`src/rtl/spike_event_arbiter.sv`:
```
// Spike event arbiter: timestamps per-neuron spike strobes, serialises them
// round-robin into a first-word-fall-through event FIFO read with valid/ready.
module spike_event_arbiter #(
    parameter int NUM_NEURONS = 8,
    parameter int TIME_WIDTH  = 16,
    parameter int FIFO_DEPTH  = 16,
    parameter int DROP_WIDTH  = 8
) (
    input  logic                             clk,
    input  logic                             reset,
    input  logic [NUM_NEURONS-1:0]           spike_valid,
    input  logic [NUM_NEURONS-1:0]           spike_on_off,
    input  logic                             time_enable,
    output logic                             event_valid,
    input  logic                             event_ready,
    output logic [$clog2(NUM_NEURONS)-1:0]   event_addr,
    output logic                             event_on_off,
    output logic [TIME_WIDTH-1:0]            event_time,
    output logic [$clog2(FIFO_DEPTH):0]      fifo_level,
    output logic                             overflow,
    output logic [DROP_WIDTH-1:0]            drop_count
);

    localparam int ADDR_W = $clog2(NUM_NEURONS);
    localparam int PTR_W  = $clog2(FIFO_DEPTH);
    localparam int LVL_W  = PTR_W + 1;
    localparam int CNT_W  = $clog2(NUM_NEURONS + 1);

    logic [TIME_WIDTH-1:0]  timestamp;

    logic [NUM_NEURONS-1:0] pending;
    logic [NUM_NEURONS-1:0] pend_on_off;
    logic [TIME_WIDTH-1:0]  pend_time [NUM_NEURONS];

    logic [ADDR_W-1:0]      rr_ptr;
    logic [ADDR_W-1:0]      grant_idx;
    logic                   grant_valid;
    logic [NUM_NEURONS-1:0] grant_onehot;
    logic [NUM_NEURONS-1:0] drop_vec;
    logic [CNT_W-1:0]       drop_num;
    logic [DROP_WIDTH:0]    drop_sum;

    logic [ADDR_W-1:0]      fifo_addr    [FIFO_DEPTH];
    logic                   fifo_on_off  [FIFO_DEPTH];
    logic [TIME_WIDTH-1:0]  fifo_time    [FIFO_DEPTH];
    logic [PTR_W-1:0]       wr_ptr;
    logic [PTR_W-1:0]       rd_ptr;
    logic [LVL_W-1:0]       level;
    logic                   fifo_full;
    logic                   push;
    logic                   pop;

    // Neuron index reached by stepping k places past base, wrapping at NUM_NEURONS.
    function automatic logic [ADDR_W-1:0] rr_index(input logic [ADDR_W-1:0] base, input int k);
        int sum;
        sum = int'(base) + k;
        if (sum >= NUM_NEURONS) begin
            sum = sum - NUM_NEURONS;
        end
        return ADDR_W'(sum);
    endfunction

    always_ff @(posedge clk) begin
        if (reset) begin
            timestamp <= '0;
        end else if (time_enable) begin
            timestamp <= timestamp + 1'b1;
        end
    end

    assign fifo_full = (level == LVL_W'(FIFO_DEPTH));

    // Fullness is judged on the cycle-start level, so a same-cycle pop never frees a slot early.
    always_comb begin
        grant_valid = 1'b0;
        grant_idx   = '0;
        if (!fifo_full) begin
            for (int k = 0; k < NUM_NEURONS; k++) begin
                if (!grant_valid && pending[rr_index(rr_ptr, k)]) begin
                    grant_valid = 1'b1;
                    grant_idx   = rr_index(rr_ptr, k);
                end
            end
        end
    end

    always_comb begin
        grant_onehot = '0;
        drop_vec     = '0;
        drop_num     = '0;
        for (int i = 0; i < NUM_NEURONS; i++) begin
            grant_onehot[i] = grant_valid && (grant_idx == ADDR_W'(i));
            drop_vec[i]     = spike_valid[i] && pending[i] && !grant_onehot[i];
            drop_num        = drop_num + CNT_W'(drop_vec[i]);
        end
        drop_sum = {1'b0, drop_count} + (DROP_WIDTH + 1)'(drop_num);
    end

    // A spike on a neuron being granted this cycle refills its slot; otherwise a busy slot drops it.
    always_ff @(posedge clk) begin
        if (reset) begin
            pending     <= '0;
            pend_on_off <= '0;
            for (int i = 0; i < NUM_NEURONS; i++) begin
                pend_time[i] <= '0;
            end
        end else begin
            for (int i = 0; i < NUM_NEURONS; i++) begin
                if (spike_valid[i] && !drop_vec[i]) begin
                    pending[i]     <= 1'b1;
                    pend_on_off[i] <= spike_on_off[i];
                    pend_time[i]   <= timestamp;
                end else if (grant_onehot[i]) begin
                    pending[i] <= 1'b0;
                end
            end
        end
    end

    always_ff @(posedge clk) begin
        if (reset) begin
            rr_ptr <= '0;
        end else if (grant_valid) begin
            rr_ptr <= (grant_idx == ADDR_W'(NUM_NEURONS - 1)) ? '0 : grant_idx + 1'b1;
        end
    end

    always_ff @(posedge clk) begin
        if (reset) begin
            overflow   <= 1'b0;
            drop_count <= '0;
        end else if (|drop_vec) begin
            overflow   <= 1'b1;
            drop_count <= drop_sum[DROP_WIDTH] ? '1 : drop_sum[DROP_WIDTH-1:0];
        end
    end

    assign push = grant_valid;
    assign pop  = event_valid && event_ready;

    // Storage is left unreset; the head outputs are masked while the FIFO is empty.
    always_ff @(posedge clk) begin
        if (push) begin
            fifo_addr[wr_ptr]   <= grant_idx;
            fifo_on_off[wr_ptr] <= pend_on_off[grant_idx];
            fifo_time[wr_ptr]   <= pend_time[grant_idx];
        end
    end

    always_ff @(posedge clk) begin
        if (reset) begin
            wr_ptr <= '0;
            rd_ptr <= '0;
            level  <= '0;
        end else begin
            if (push) begin
                wr_ptr <= wr_ptr + 1'b1;
            end
            if (pop) begin
                rd_ptr <= rd_ptr + 1'b1;
            end
            if (push && !pop) begin
                level <= level + 1'b1;
            end else if (pop && !push) begin
                level <= level - 1'b1;
            end
        end
    end

    assign event_valid  = (level != '0);
    assign event_addr   = event_valid ? fifo_addr[rd_ptr]   : '0;
    assign event_on_off = event_valid ? fifo_on_off[rd_ptr] : 1'b0;
    assign event_time   = event_valid ? fifo_time[rd_ptr]   : '0;
    assign fifo_level   = level;

endmodule

```
`config.mk`:
```
export PLATFORM = ihp-sg13g2
export DESIGN_NAME = spike_event_arbiter
export DESIGN_NICKNAME = d
export VERILOG_FILES = /design/src/rtl/spike_event_arbiter.sv
export SDC_FILE = /design/constraint.sdc
export NUM_CORES = 1
export LEC_CHECK = 0
export ABC_CLOCK_PERIOD_IN_PS = 4600
export BUFFER_PORTS_ARGS = -buffer_cell sg13g2_buf_2
export CORE_UTILIZATION = 45
export CTS_BUF_LIST = sg13g2_buf_16
export DETAILED_ROUTE_END_ITERATION = 16
export MAX_ROUTING_LAYER = Metal4
export PLACE_DENSITY = 0.65
export REMOVE_ABC_BUFFERS = 1
export SLEW_MARGIN = 20
export SYNTH_ARGS = -nofsm -noshare
export SYNTH_HDL_FRONTEND = slang
export SYNTH_SLANG_ARGS = --single-unit
```
`constraint.sdc`:
```
create_clock -name clk -period 4.6 [get_ports clk]
set_input_delay 1.38 -clock clk [delete_from_list [all_inputs] [get_ports clk]]
set_output_delay 1.38 -clock clk [all_outputs]
set_load 0.02 [all_outputs]
```
# After elaboration in Yosys (flattened, before gate mapping)
# Memories as Yosys holds them, arrays and structs flattened. A register that Yosys moved wholly into a read port is not among the register bits.
# Index checks and enable logic that the tools add are counted.
# word_totals
memories	4
ramBits	448
register_bits	57
word_cells	292
# memory_table
memory	depth	width	read_ports	rd_clocked_by_memory_dff	write_ports	line_no	source
fifo_time	16	16	1	1	1	45	logic [TIME_WIDTH-1:0] fifo_time [FIFO_DEPTH];
pend_time	8	16	1	0	8	33	logic [TIME_WIDTH-1:0] pend_time [NUM_NEURONS];
fifo_addr	16	3	1	1	1	43	logic [ADDR_W-1:0] fifo_addr [FIFO_DEPTH];
fifo_on_off	16	1	1	1	1	44	logic fifo_on_off [FIFO_DEPTH];
# classes
addsub	29
bitwise	8
magnitude_cmp	17
reduce_logical	79
eq_ne	8
mux	124
# op_table
cell	count
$mux W16	9
$mux W3	27
$mux W1	70
$logic_and A1 B1 Y1	42
$lt A3 B4 Y1 const B	9
$ge A4 B4 Y1 const B	7
$bmux W1 S3	9
$logic_not A1 Y1	25
$mux W4	6
$sub A3 B1 Y3 const B	8
$reduce_bool A2 Y1	9
$add A16 B1 Y16 const B	1
$add A3 B3 Y4 const B	4
$add A4 B1 Y4	4
$eq A3 B3 Y1 const B	4
$mux W5	2
$add A8 B4 Y9	1
$add A3 B2 Y4 const B	2
$add A4 B1 Y4 const B	2
$mux W8	1
$or A1 B1 Y1	8
$reduce_or A8 Y1	1
$eq A3 B2 Y1 const B	2
$add A5 B1 Y5 const B	1
other kinds (11)	11

# Longest topological paths before layout
# Gate-level depths: netlist (run 1).
# logic_depth
word_depth	48
ltp_mapped	27

# Least setup slack after synthesis (run 1)
# OpenSTA, ideal clock, no wires.
# synth_path
path_type	register to register
from	reg rr_ptr[0]
to	reg drop_count[1]
path_buffers	8
path_stages_with_launch	26
synth_period_minus_slack_ns	3.152
required_time_ns	4.472
arrival_ns	3.024
slack_ns	1.448
path_cell_list	dfrbpq_1 buf_16 mux4_1 buf_4 mux2_2 nor3_2 and4_2 a221oi_1 a221oi_1 buf_4 o21ai_1 buf_4 or2_1 buf_2 and2_1 buf_2 xnor2_1 mux2_1 and2_1 a221oi_1 nand3_1 a21o_1 buf_8 nand3_1 buf_8 a21oi_2
# synth_between
elab_chain_cells	48
word_cells_on_any_way	136
classes_between	add/sub (23); order compare (8); eq/ne (7); mux (58); reduce/logical (40)
# synth_rtl
item	line_no	source
from (decl)	35	logic [ADDR_W-1:0] rr_ptr;
from (signal assigned)	124	rr_ptr <= (grant_idx == ADDR_W'(NUM_NEURONS - 1)) ? '0 : grant_idx + 1'b1;
branches (longest 48 deep; another with $add A3 B1 Y4)	n/a	
to (signal assigned)	134	drop_count <= drop_sum[DROP_WIDTH] ? '1 : drop_sum[DROP_WIDTH-1:0];
to (decl)	21	output logic [DROP_WIDTH-1:0] drop_count
# Parallel ways; which one is timed is not known. The select of a mux whose other input is x is not followed.
# A chain may end at the register's enable or synchronous reset.

# Worst setup path after layout (run 1)
# layout_path
from	reg rr_ptr[1]
to	reg drop_count[0]
# The elaborated chain is that of the path after synthesis.

==> results of run 1 <==
## stage by stage
stage	hold WS (ns)	total power, W
4_1_cts	0.284	0.0142
3_5_place_dp	0.277	0.0103
6_report	0.282	0.0142
3_3_place_gp	0.271	0.0103
5_1_grt	0.295	0.0147
2_1_floorplan	0.262	0.00958
## worst max-delay path, delay by kind of cell, from the launching register on
family,cells,cell delay [ns]
AO/OA/AOI/OAI,10,2.16
AND/OR/NAND/NOR,5,0.70
buffers and inverters,3,0.59
multiplexers,2,0.44
flip-flops,1,0.27
## sequential cells by signal (all words and copies together) (netlist names), 4 cells and up, named ones only
register and cells:
fifo_addr 48, drop_count 8, pend_on_off 8, timestamp 16, fifo_on_off 16, pend_time 128, fifo_time 256, rd_ptr 4
fifo_level 5, wr_ptr 4, pending 8
## final cells by class
type	instances	area, um^2
Fill cell	5385	47900
Clock inverter	1	10.9
Tie cell	509	3690
Timing Repair Buffer	298	2270
Inverter	25	140
Sequential cell	509	24900
Clock buffer	81	3670
Multi-Input combinational cell	1388	19300
## placed cells by master, fill, tap and decap left out, types with 2 or more instances in the layout
master	instances
or3_1	6
buf_16	81
and3_1	2
tiehi	509
a221oi_1	19
nand3b_1	8
a21oi_1	172
nand2b_1	17
and4_1	7
nor2_1	84
xnor2_1	26
mux2_2	2
a22oi_1	4
nor4_1	6
nor3_1	5
mux4_1	137
xor2_1	14
buf_2	57
o21ai_1	75
dfrbpq_1	509
buf_1	241
inv_1	23
nor3_2	4
a21o_1	11
or2_1	10
and2_1	31
inv_2	2
mux2_1	323
nand4_1	7
nand3_1	30
a21oi_2	7
nand2_1	350
nor2b_1	27
## power by group through the flow
stage | sequential, W | clock, W | combinational, W
floorplan | 0.00663 | 0 | 0.00295
global placement | 0.00658 | 0 | 0.00370
detailed placement | 0.00659 | 0 | 0.00374
CTS | 0.00654 | 0.00393 | 0.00375
global route | 0.00656 | 0.00410 | 0.00403
finish | 0.00654 | 0.00390 | 0.00373
## path summary, 6_finish.rpt
check | start | to | cells past startpoint
hold reg to reg | fifo_addr[10][1] | fifo_addr[10][1] | 2
setup / recovery | rr_ptr[1] | drop_count[0] | 20
setup reg to reg | rr_ptr[1] | drop_count[0] | 20
hold / removal | fifo_addr[10][1] | fifo_addr[10][1] | 2
## per-layer routing
metal | track usage [%] | vias up | part of all wire (%)
Metal5 | - | - | 0
Metal1 | - | 8890 | -
Metal3 | 14.4 | 293 | 45
Metal2 | 21.6 | 7894 | 53
Metal4 | 0.106 | 0 | 2.0
## kinds of logic (layout without fill, tap and decap cells)
kind of cell              Yosys count  count (layout)  synth area share (%)
AOI/OAI and AO/OA                 288             288                  6.01
xor gates and xnor gates           40              40                  1.25
buffers and inverters             278             405                  4.99
DFF                               509             509                  53.5
muxes                             462             462                  23.9
other                               1             509                0.0156
and+or+nand+nor                   598             598                  10.3
==> results.json, run 1 <==
{
  "arrival_ns": 4.48,
  "powerDensity_nw_per_um2": 262,
  "synth-seq-cells": 509,
  "post-cts-setup-buffers": 0,
  "hold_path.class": "reg -> reg",
  "power_frac_seq_pct": 46.1,
  "clkLatencyLatePin_ns": 0.33,
  "switchingPower_w": 0.00334,
  "min_period_ns": 4.27,
  "via_per_inst": 6.08,
  "place_ws_ns": 0.458,
  "syn_area_um2": 46600,
  "pwr-share-clk_pct": 27.5,
  "crit_path_end_kind": "flip-flop",
  "wl_metal2_mm": 45.6,
  "syn_to_final_growth_pct": 16.0,
  "crit_fanout": 8,
  "gr-total-overflow": 0,
  "final_core_util_pct": 53.0,
  "violations": "max-fanout violations",
  "diodes": 0,
  "ys_types": 39,
  "clk_pin_slew_worst_paths_ns": 0.03,
  "grt_use_total_pct": 12.2,
  "final_area_um2": 54000,
  "max_freq_mhz": 234,
  "irDropWorstVdd_uv": 13100,
  "drt_iter0_markers": 743,
  "netlist_instances": 2176,
  "avgSynthCellArea_um2": 21.4,
  "grt_max_degree": 17,
  "intPower_w": 0.0108,
  "tritoncts": "built",
  "cp_slowest_cell": "a221oi_1",
  "clock-root-buffer": "buf_16",
  "swShare_pct": 23.5,
  "worstPathCellList": "buf_1 -> buf_1 -> mux2_1 -> mux4_1 -> a221oi_1 -> a21o_1 -> a221oi_1 -> a221oi_1 -> o21ai_1 -> o21ai_1 -> buf_1 -> nor2_2 -> o21ai_1 -> and4_1 -> nand3_1 -> a221oi_1 -> nand3_1 -> a21o_1 -> nand3_1 -> a21oi_2",
  "gp_congestion": 0.605,
  "worst_slew_pin_slew_ns": 0.611,
  "ff2ff_setup_slack_ns": 0.33,
  "routed_wl_mm": 85.8,
  "crit_top_cell": "a221oi_1",
  "ctsResizeCount": 0,
  "dp_hpwl_mm": 64.8,
  "grt_pass1_vias": 18387,
  "setup_viol": 0,
  "fin_nets": 2832,
  "slew_violations": 0,
  "synth_area_leaders": "dfrbpq_1, mux2_1, mux4_1",
  "rows": 84,
  "crit_type": "reg -> reg",
  "outcome": "finished with violations",
  "cts_buffers": 81,
  "drc_errors": 0,
  "start_util_pct": 45.7,
  "antenna_found_initial": 0,
  "required_ns": 4.80,
  "placed_cell_area_um2": 50300,
  "metal3_length_mm": 38.5,
  "die_w_um": 357,
  "cts_hold_buffers": 0,
  "grt_pass1_wl_mm": 133,
  "fin_crit_sh_pct": 92.9,
  "drive_gt1_share_pct": 5.62,
  "io_pins": 55,
  "clockBufferDepth": 3,
  "via_count": 17077,
  "grt_setup_unrepaired": "false",
  "postRouteAntennaNets": 0,
  "dieArea_um2": 127000,
  "portBuffers": 54,
  "fin_ws_ns": 0.328,
  "drv_fanout": 1,
  "finClkSkew_ns": 0.0146,
  "cts-htree-levels": 4,
  "synth_warnings": 1,
  "layout.cells.non_filler": 2811,
  "first_pass_iters": 5,
  "pwr-share-comb_pct": 26.3,
  "yosysTopAreaCell": "dfrbpq_1",
  "clock_sinks": 509,
  "power_leakage_nw": 3310,
  "die_h_um": 357,
  "max_stage_delay_ns": 0.45,
  "cap_violations": 0,
  "n_tap_cell": 0,
  "fin_setup_tns_ns": 0,
  "synth_commonest_cells": "dfrbpq_1, nand2_1, mux2_1",
  "yosysSeqAreaShare_pct": 53.5,
  "yosys.area.top_type_share_pct": 53.5,
  "wl_metal4_mm": 1.71,
  "cp-start-kind": "flip-flop",
  "relSlewSlack_pct": 75.6,
  "avgRoutedWirePerCell_um": 30.5,
  "dp_cells": 2729,
  "yosysMostFrequentCell": "dfrbpq_1",
  "synth_ff_type": "dfrbpq_1",
  "core_um2": 102000,
  "hold_violations": 0
}
No activity file was read; power rests on OpenSTA's default activity.
==> inputs of run 2 (changes only) <==
--- a/config.mk
+++ b/config.mk
@@ -7,11 +7,13 @@
 export LEC_CHECK = 0
 export ABC_CLOCK_PERIOD_IN_PS = 4600
 export BUFFER_PORTS_ARGS = -buffer_cell sg13g2_buf_2
+export CELL_PAD_IN_SITES_DETAIL_PLACEMENT = 1
+export CELL_PAD_IN_SITES_GLOBAL_PLACEMENT = 2
 export CORE_UTILIZATION = 45
 export CTS_BUF_LIST = sg13g2_buf_16
 export DETAILED_ROUTE_END_ITERATION = 16
 export MAX_ROUTING_LAYER = Metal4
-export PLACE_DENSITY = 0.65
+export PLACE_DENSITY = 0.83
 export REMOVE_ABC_BUFFERS = 1
 export SLEW_MARGIN = 20
 export SYNTH_ARGS = -nofsm -noshare
==> run 2 against run 1 <==
Against the previous run: sequential cell count unchanged; first-iteration DRC count increased by 5.9%; sequential power about the same; largest power group unchanged; the run still ends with max-fanout violations unresolved; clock power about the same; highest routed layer unchanged; clock skew about the same; total power increased by 0.35%.
==> results.json, run 2 (synthesis results as in run 1) <==
{
  "grt_pass1_wl_mm": 141,
  "clk_pin_slew_worst_paths_ns": 0.02,
  "routed_wl_mm": 92.9,
  "start_util_pct": 45.7,
  "relSlewSlack_pct": 77.4,
  "crit_type": "reg -> reg",
  "wl_metal2_mm": 52.1,
  "grt_pass1_vias": 18836,
  "tritoncts": "built",
  "n_tap_cell": 0,
  "outcome": "finished with violations",
  "antenna_found_initial": 0,
  "min_period_ns": 4.12,
  "final_core_util_pct": 53.0,
  "die_w_um": 357,
  "slew_violations": 0,
  "max_stage_delay_ns": 0.32,
  "via_count": 17170,
  "fin_setup_tns_ns": 0,
  "arrival_ns": 4.32,
  "clockBufferDepth": 3,
  "dp_cells": 2729,
  "max_freq_mhz": 243,
  "setup_viol": 0,
  "postRouteAntennaNets": 0,
  "final_area_um2": 54000,
  "post-cts-setup-buffers": 0,
  "diodes": 0,
  "metal3_length_mm": 39.7,
  "io_pins": 55,
  "portBuffers": 54,
  "drt_iter0_markers": 787,
  "min_path_cells": 2,
  "clock_sinks": 509,
  "cp-start-kind": "flip-flop",
  "dieArea_um2": 127000,
  "first_pass_iters": 5,
  "placed_cell_area_um2": 50400,
  "worstPathBufferInverterCount": 3,
  "dp_hpwl_mm": 69.7,
  "finClkSkew_ns": 0.0143,
  "cpLargestDelayFamily": "compound AO/OA/AOI/OAI gates",
  "drc_errors": 0,
  "irDropWorstVdd_uv": 12000,
  "largest_register_ffs": 256,
  "r2r-start": "rr_ptr[0]",
  "drive_gt1_share_pct": 5.76,
  "required_ns": 4.80,
  "worst_slew_pin_slew_ns": 0.567,
  "powerDensity_nw_per_um2": 263,
  "min_to": "fifo_addr[6][2]",
  "grt_max_degree": 17,
  "crit_fanout": 8,
  "fin_nets": 2832,
  "core_um2": 102000,
  "die_h_um": 357,
  "cts_hold_buffers": 0,
  "clkLatencyLatePin_ns": 0.34,
  "cp_slowest_cell": "a221oi_1",
  "worstPathCellList": "buf_1 -> buf_1 -> mux4_1 -> and2_1 -> nor2_1 -> nand3_1 -> a21o_1 -> a221oi_1 -> o21ai_1 -> o21ai_1 -> buf_1 -> nor2_1 -> o21ai_1 -> and4_1 -> nand3_1 -> a221oi_1 -> nand3_1 -> a21o_1 -> nand3_1 -> a21oi_2",
  "violations": "max-fanout violations",
  "hold_violations": 0,
  "syn_to_final_growth_pct": 16.0,
  "nFillCells": 6229,
  "drv_fanout": 1,
  "rr_worst_depth": 20,
  "fin_crit_sh_pct": 89.5,
  "power_leakage_nw": 3060,
  "avgRoutedWirePerCell_um": 33.1,
  "ctsResizeCount": 0,
  "clock-root-buffer": "buf_16",
  "cap_violations": 0,
  "gp_congestion": 0.586,
  "crit_top_cell": "nand3_1",
  "hold_path.class": "reg -> reg",
  "via_per_inst": 6.11,
  "rows": 84,
  "final_cell_mix": "dfrbpq_1, tiehi, nand2_1",
  "cts_buffers": 81,
  "hold_path_startpoint": "fifo_addr[6][2]",
  "grt_setup_unrepaired": "false",
  "gr-total-overflow": 0,
  "ff2ff_setup_slack_ns": 0.48,
  "layout.cells.non_filler": 2811,
  "cts-htree-levels": 4,
  "r2r-end": "drop_count[0]",
  "top_regs": "fifo_time: 256 flops, pend_time: 128 flops, fifo_addr: 48 flops",
  "hold_ws_ns": 0.284,
  "grt_use_total_pct": 13.1,
  "largest_register": "fifo_time",
  "crit_path_end_kind": "flip-flop",
  "wl_metal4_mm": 1.06
}
## run 2: stage by stage
stage | power, W | setup WS, ns
after floorplan | 0.00958 | -0.448
after global placement | 0.0103 | 0.781
after detailed placement | 0.0104 | 0.565
after CTS | 0.0143 | 0.570
after global routing | 0.0147 | 0.178
final | 0.0142 | 0.481
## run 2: worst max path at each step
stage,startpoint,endpoint,slack (ns),depth (start not counted)
2_1_floorplan,rr_ptr[1],drop_count[0],-0.45,17
3_3_place_gp,rr_ptr[0],drop_count[1],0.78,20
3_5_place_dp,rr_ptr[0],drop_count[2],0.57,19
4_1_cts,rr_ptr[0],drop_count[0],0.57,19
5_1_grt,rr_ptr[0],drop_count[3],0.18,19
6_report,rr_ptr[0],drop_count[0],0.48,20
## run 2: report_power, final
group          internal, W  switching (W)  total, W
Sequential         0.00640       0.000130   0.00653
Combinational      0.00188        0.00189   0.00377
Clock              0.00256        0.00136   0.00392
Total               0.0108        0.00338    0.0142
## run 2: routing by layer
| metal | share of wire (%) | vias to the layer above | track usage (%) |
|---|---|---|---|
| Metal2 | 56 | 8087 | 24.2 |
| Metal4 | 1.1 | 0 | 0.0432 |
| Metal5 | 0 | - | - |
| Metal1 | - | 8912 | - |
| Metal3 | 43 | 171 | 14.7 |
## run 2: area by class of cell
type / instances / area [um^2] / area share [%]
Clock buffer: 81 / 3670 / 6.80
Clock inverter: 1 / 10.9 / 0.0201
Inverter: 25 / 140 / 0.259
Multi-Input combinational cell: 1388 / 19300 / 35.7
Sequential cell: 509 / 24900 / 46.1
Tie cell: 509 / 3690 / 6.84
Timing Repair Buffer: 298 / 2270 / 4.21
## run 2: worst min-delay path, cell delays in order, from the launching register on
cell and delay, ns:
dfrbpq_1 0.17, nand2_1 0.04, o21ai_1 0.04
==> inputs of run 3 (changes only) <==
==> constraint.sdc (replaced) <==
create_clock -name clk -period 4.6 [get_ports clk]
set_input_delay 0.46 -clock clk [delete_from_list [all_inputs] [get_ports clk]]
set_output_delay 0.46 -clock clk [all_outputs]
set_load 0.02 [all_outputs]
==> run 3 against run 2 <==
Against the previous run: the run still ends with max-fanout violations unresolved; critical path depth unchanged; sequential share of layout area about the same; combinational power is essentially flat; maximum frequency fell by 2.3%; final cell count decreased by 0.25%; sequential cell count stayed put; via count is 0.62% higher; critical path type unchanged; largest power group unchanged.
==> results.json, run 3 (synthesis results as in run 1) <==
{
  "outcome": "finished with violations",
  "violations": "max-fanout violations",
  "power_leakage_nw": 3060,
  "r2r-start": "rr_ptr[1]",
  "intPower_w": 0.0108,
  "power_frac_seq_pct": 45.8,
  "first_pass_iters": 5,
  "clockBufferDepth": 3,
  "largest_register_ffs": 256,
  "die_h_um": 357,
  "diodes": 0,
  "via_per_inst": 6.16,
  "n_tap_cell": 0,
  "min_period_ns": 4.22,
  "io_pins": 55,
  "pwr-share-comb_pct": 26.7,
  "crit_type": "reg -> reg",
  "core_um2": 102000,
  "dieArea_um2": 127000,
  "fin_setup_tns_ns": 0,
  "worst_slew_pin_slew_ns": 0.696,
  "crit_fanout": 8,
  "layout.cells.non_filler": 2804,
  "dp_hpwl_mm": 70.2,
  "grt_use_total_pct": 13.3,
  "cap_violations": 0,
  "gr-total-overflow": 0,
  "cts_hold_buffers": 0,
  "irDropWorstVdd_uv": 27500,
  "hold_violations": 0,
  "fin_nets": 2825,
  "swShare_pct": 23.8,
  "fin_crit_sh_pct": 91.6,
  "die_w_um": 357,
  "top_regs": "fifo_time: 256 flops, pend_time: 128 flops, fifo_addr: 48 flops",
  "arrival_ns": 4.42,
  "switchingPower_w": 0.00339,
  "tritoncts": "built",
  "clkLatencyLatePin_ns": 0.33,
  "via_count": 17277,
  "largest_register": "fifo_time",
  "portBuffers": 54,
  "dp_cells": 2719,
  "grt_max_degree": 17,
  "place_ws_ns": 0.398,
  "clk_pin_slew_worst_paths_ns": 0.03,
  "grt_pass1_wl_mm": 144,
  "slew_violations": 0,
  "pwr-share-clk_pct": 27.5,
  "max_freq_mhz": 237,
  "ff2ff_setup_slack_ns": 0.38,
  "hold_path.class": "reg -> reg",
  "rows": 84,
  "cp-startpoint": "rr_ptr[1]",
  "gp_congestion": 0.588,
  "clock_sinks": 509,
  "hold_path_startpoint": "fifo_addr[8][1]",
  "grt_setup_unrepaired": "false",
  "grt_pass1_vias": 19084,
  "routed_wl_mm": 93.8,
  "p_total_w": 0.0142,
  "finClkSkew_ns": 0.0148,
  "crit_path_end_kind": "flip-flop",
  "postRouteAntennaNets": 0,
  "antenna_found_initial": 0,
  "drc_errors": 0,
  "placed_cell_area_um2": 50300,
  "powerDensity_nw_per_um2": 264,
  "fin_ws_ns": 0.385,
  "cts_buffers": 81,
  "cts-htree-levels": 4,
  "avgRoutedWirePerCell_um": 33.5,
  "cp-start-kind": "flip-flop",
  "clock-root-buffer": "buf_16",
  "start_util_pct": 45.7,
  "post-cts-setup-buffers": 0,
  "drv_fanout": 1,
  "setup_viol": 0,
  "required_ns": 4.80,
  "drive_gt1_share_pct": 5.74,
  "ctsResizeCount": 0,
  "final_cell_mix": "dfrbpq_1, tiehi, nand2_1",
  "relSlewSlack_pct": 72.2,
  "drt_iter0_markers": 695,
  "syn_to_final_growth_pct": 15.9,
  "final_area_um2": 54000
}
==> run 3: power by group through the flow <==
stage / Combinational (W) / Sequential, W / Clock [W]
final: 0.00380 / 0.00653 / 0.00391
after global routing: 0.00409 / 0.00655 / 0.00413
after CTS: 0.00380 / 0.00653 / 0.00396
after detailed placement: 0.00379 / 0.00658 / 0
after global placement: 0.00373 / 0.00656 / 0
after floorplan: 0.00295 / 0.00663 / 0
==> run 3: final timing paths <==
| kind | cells after the start | end |
|---|---|---|
| worst min register to register | 2 | fifo_addr[8][1] |
| worst min-delay path | 2 | fifo_addr[8][1] |
| worst max-delay path | 20 | drop_count[2] |
| worst max register to register | 20 | drop_count[2] |
==> run 3: layout make-up <==
type | instances | area (um^2)
Tie cell | 509 | 3690
Timing Repair Buffer | 291 | 2220
Sequential cell | 509 | 24900
Clock inverter | 1 | 10.9
Inverter | 25 | 140
Fill cell | 6241 | 48000
Clock buffer | 81 | 3670
Multi-Input combinational cell | 1388 | 19300
==> run 3: stage by stage <==
step                      hold WS, ns  util (%)
after floorplan                 0.262         -
after global placement          0.272      49.3
after detailed placement        0.276      49.3
after CTS                       0.253      52.9
after global routing            0.267      52.9
final                           0.283      52.9
==> run 3: per-layer routing <==
layer | vias up | share of wire [%] | routed length, um | global-route usage [%]
Metal2 | 8187 | 55 | 52000 | 24.4
Metal4 | 0 | 1.6 | 1540 | 0.139
Metal3 | 192 | 43 | 40200 | 15.0
Metal5 | - | 0 | 0 | -
Metal1 | 8898 | - | - | -
==> run 3: critical path, stage by stage, from the launching register on <==
cell      delay (ns)
dfrbpq_1        0.26
buf_1           0.21
buf_1           0.22
mux4_1          0.25
mux2_2          0.18
nor3_2          0.17
and4_2          0.24
nor3_2          0.05
a221oi_1        0.34
o21ai_1         0.23
o21ai_1         0.26
buf_1           0.21
nor2_1          0.17
o21ai_1         0.08
and4_1          0.20
nand3_1         0.14
a221oi_1        0.25
nand3_1         0.15
a21o_1          0.23
nand3_1         0.16
a21oi_2         0.08
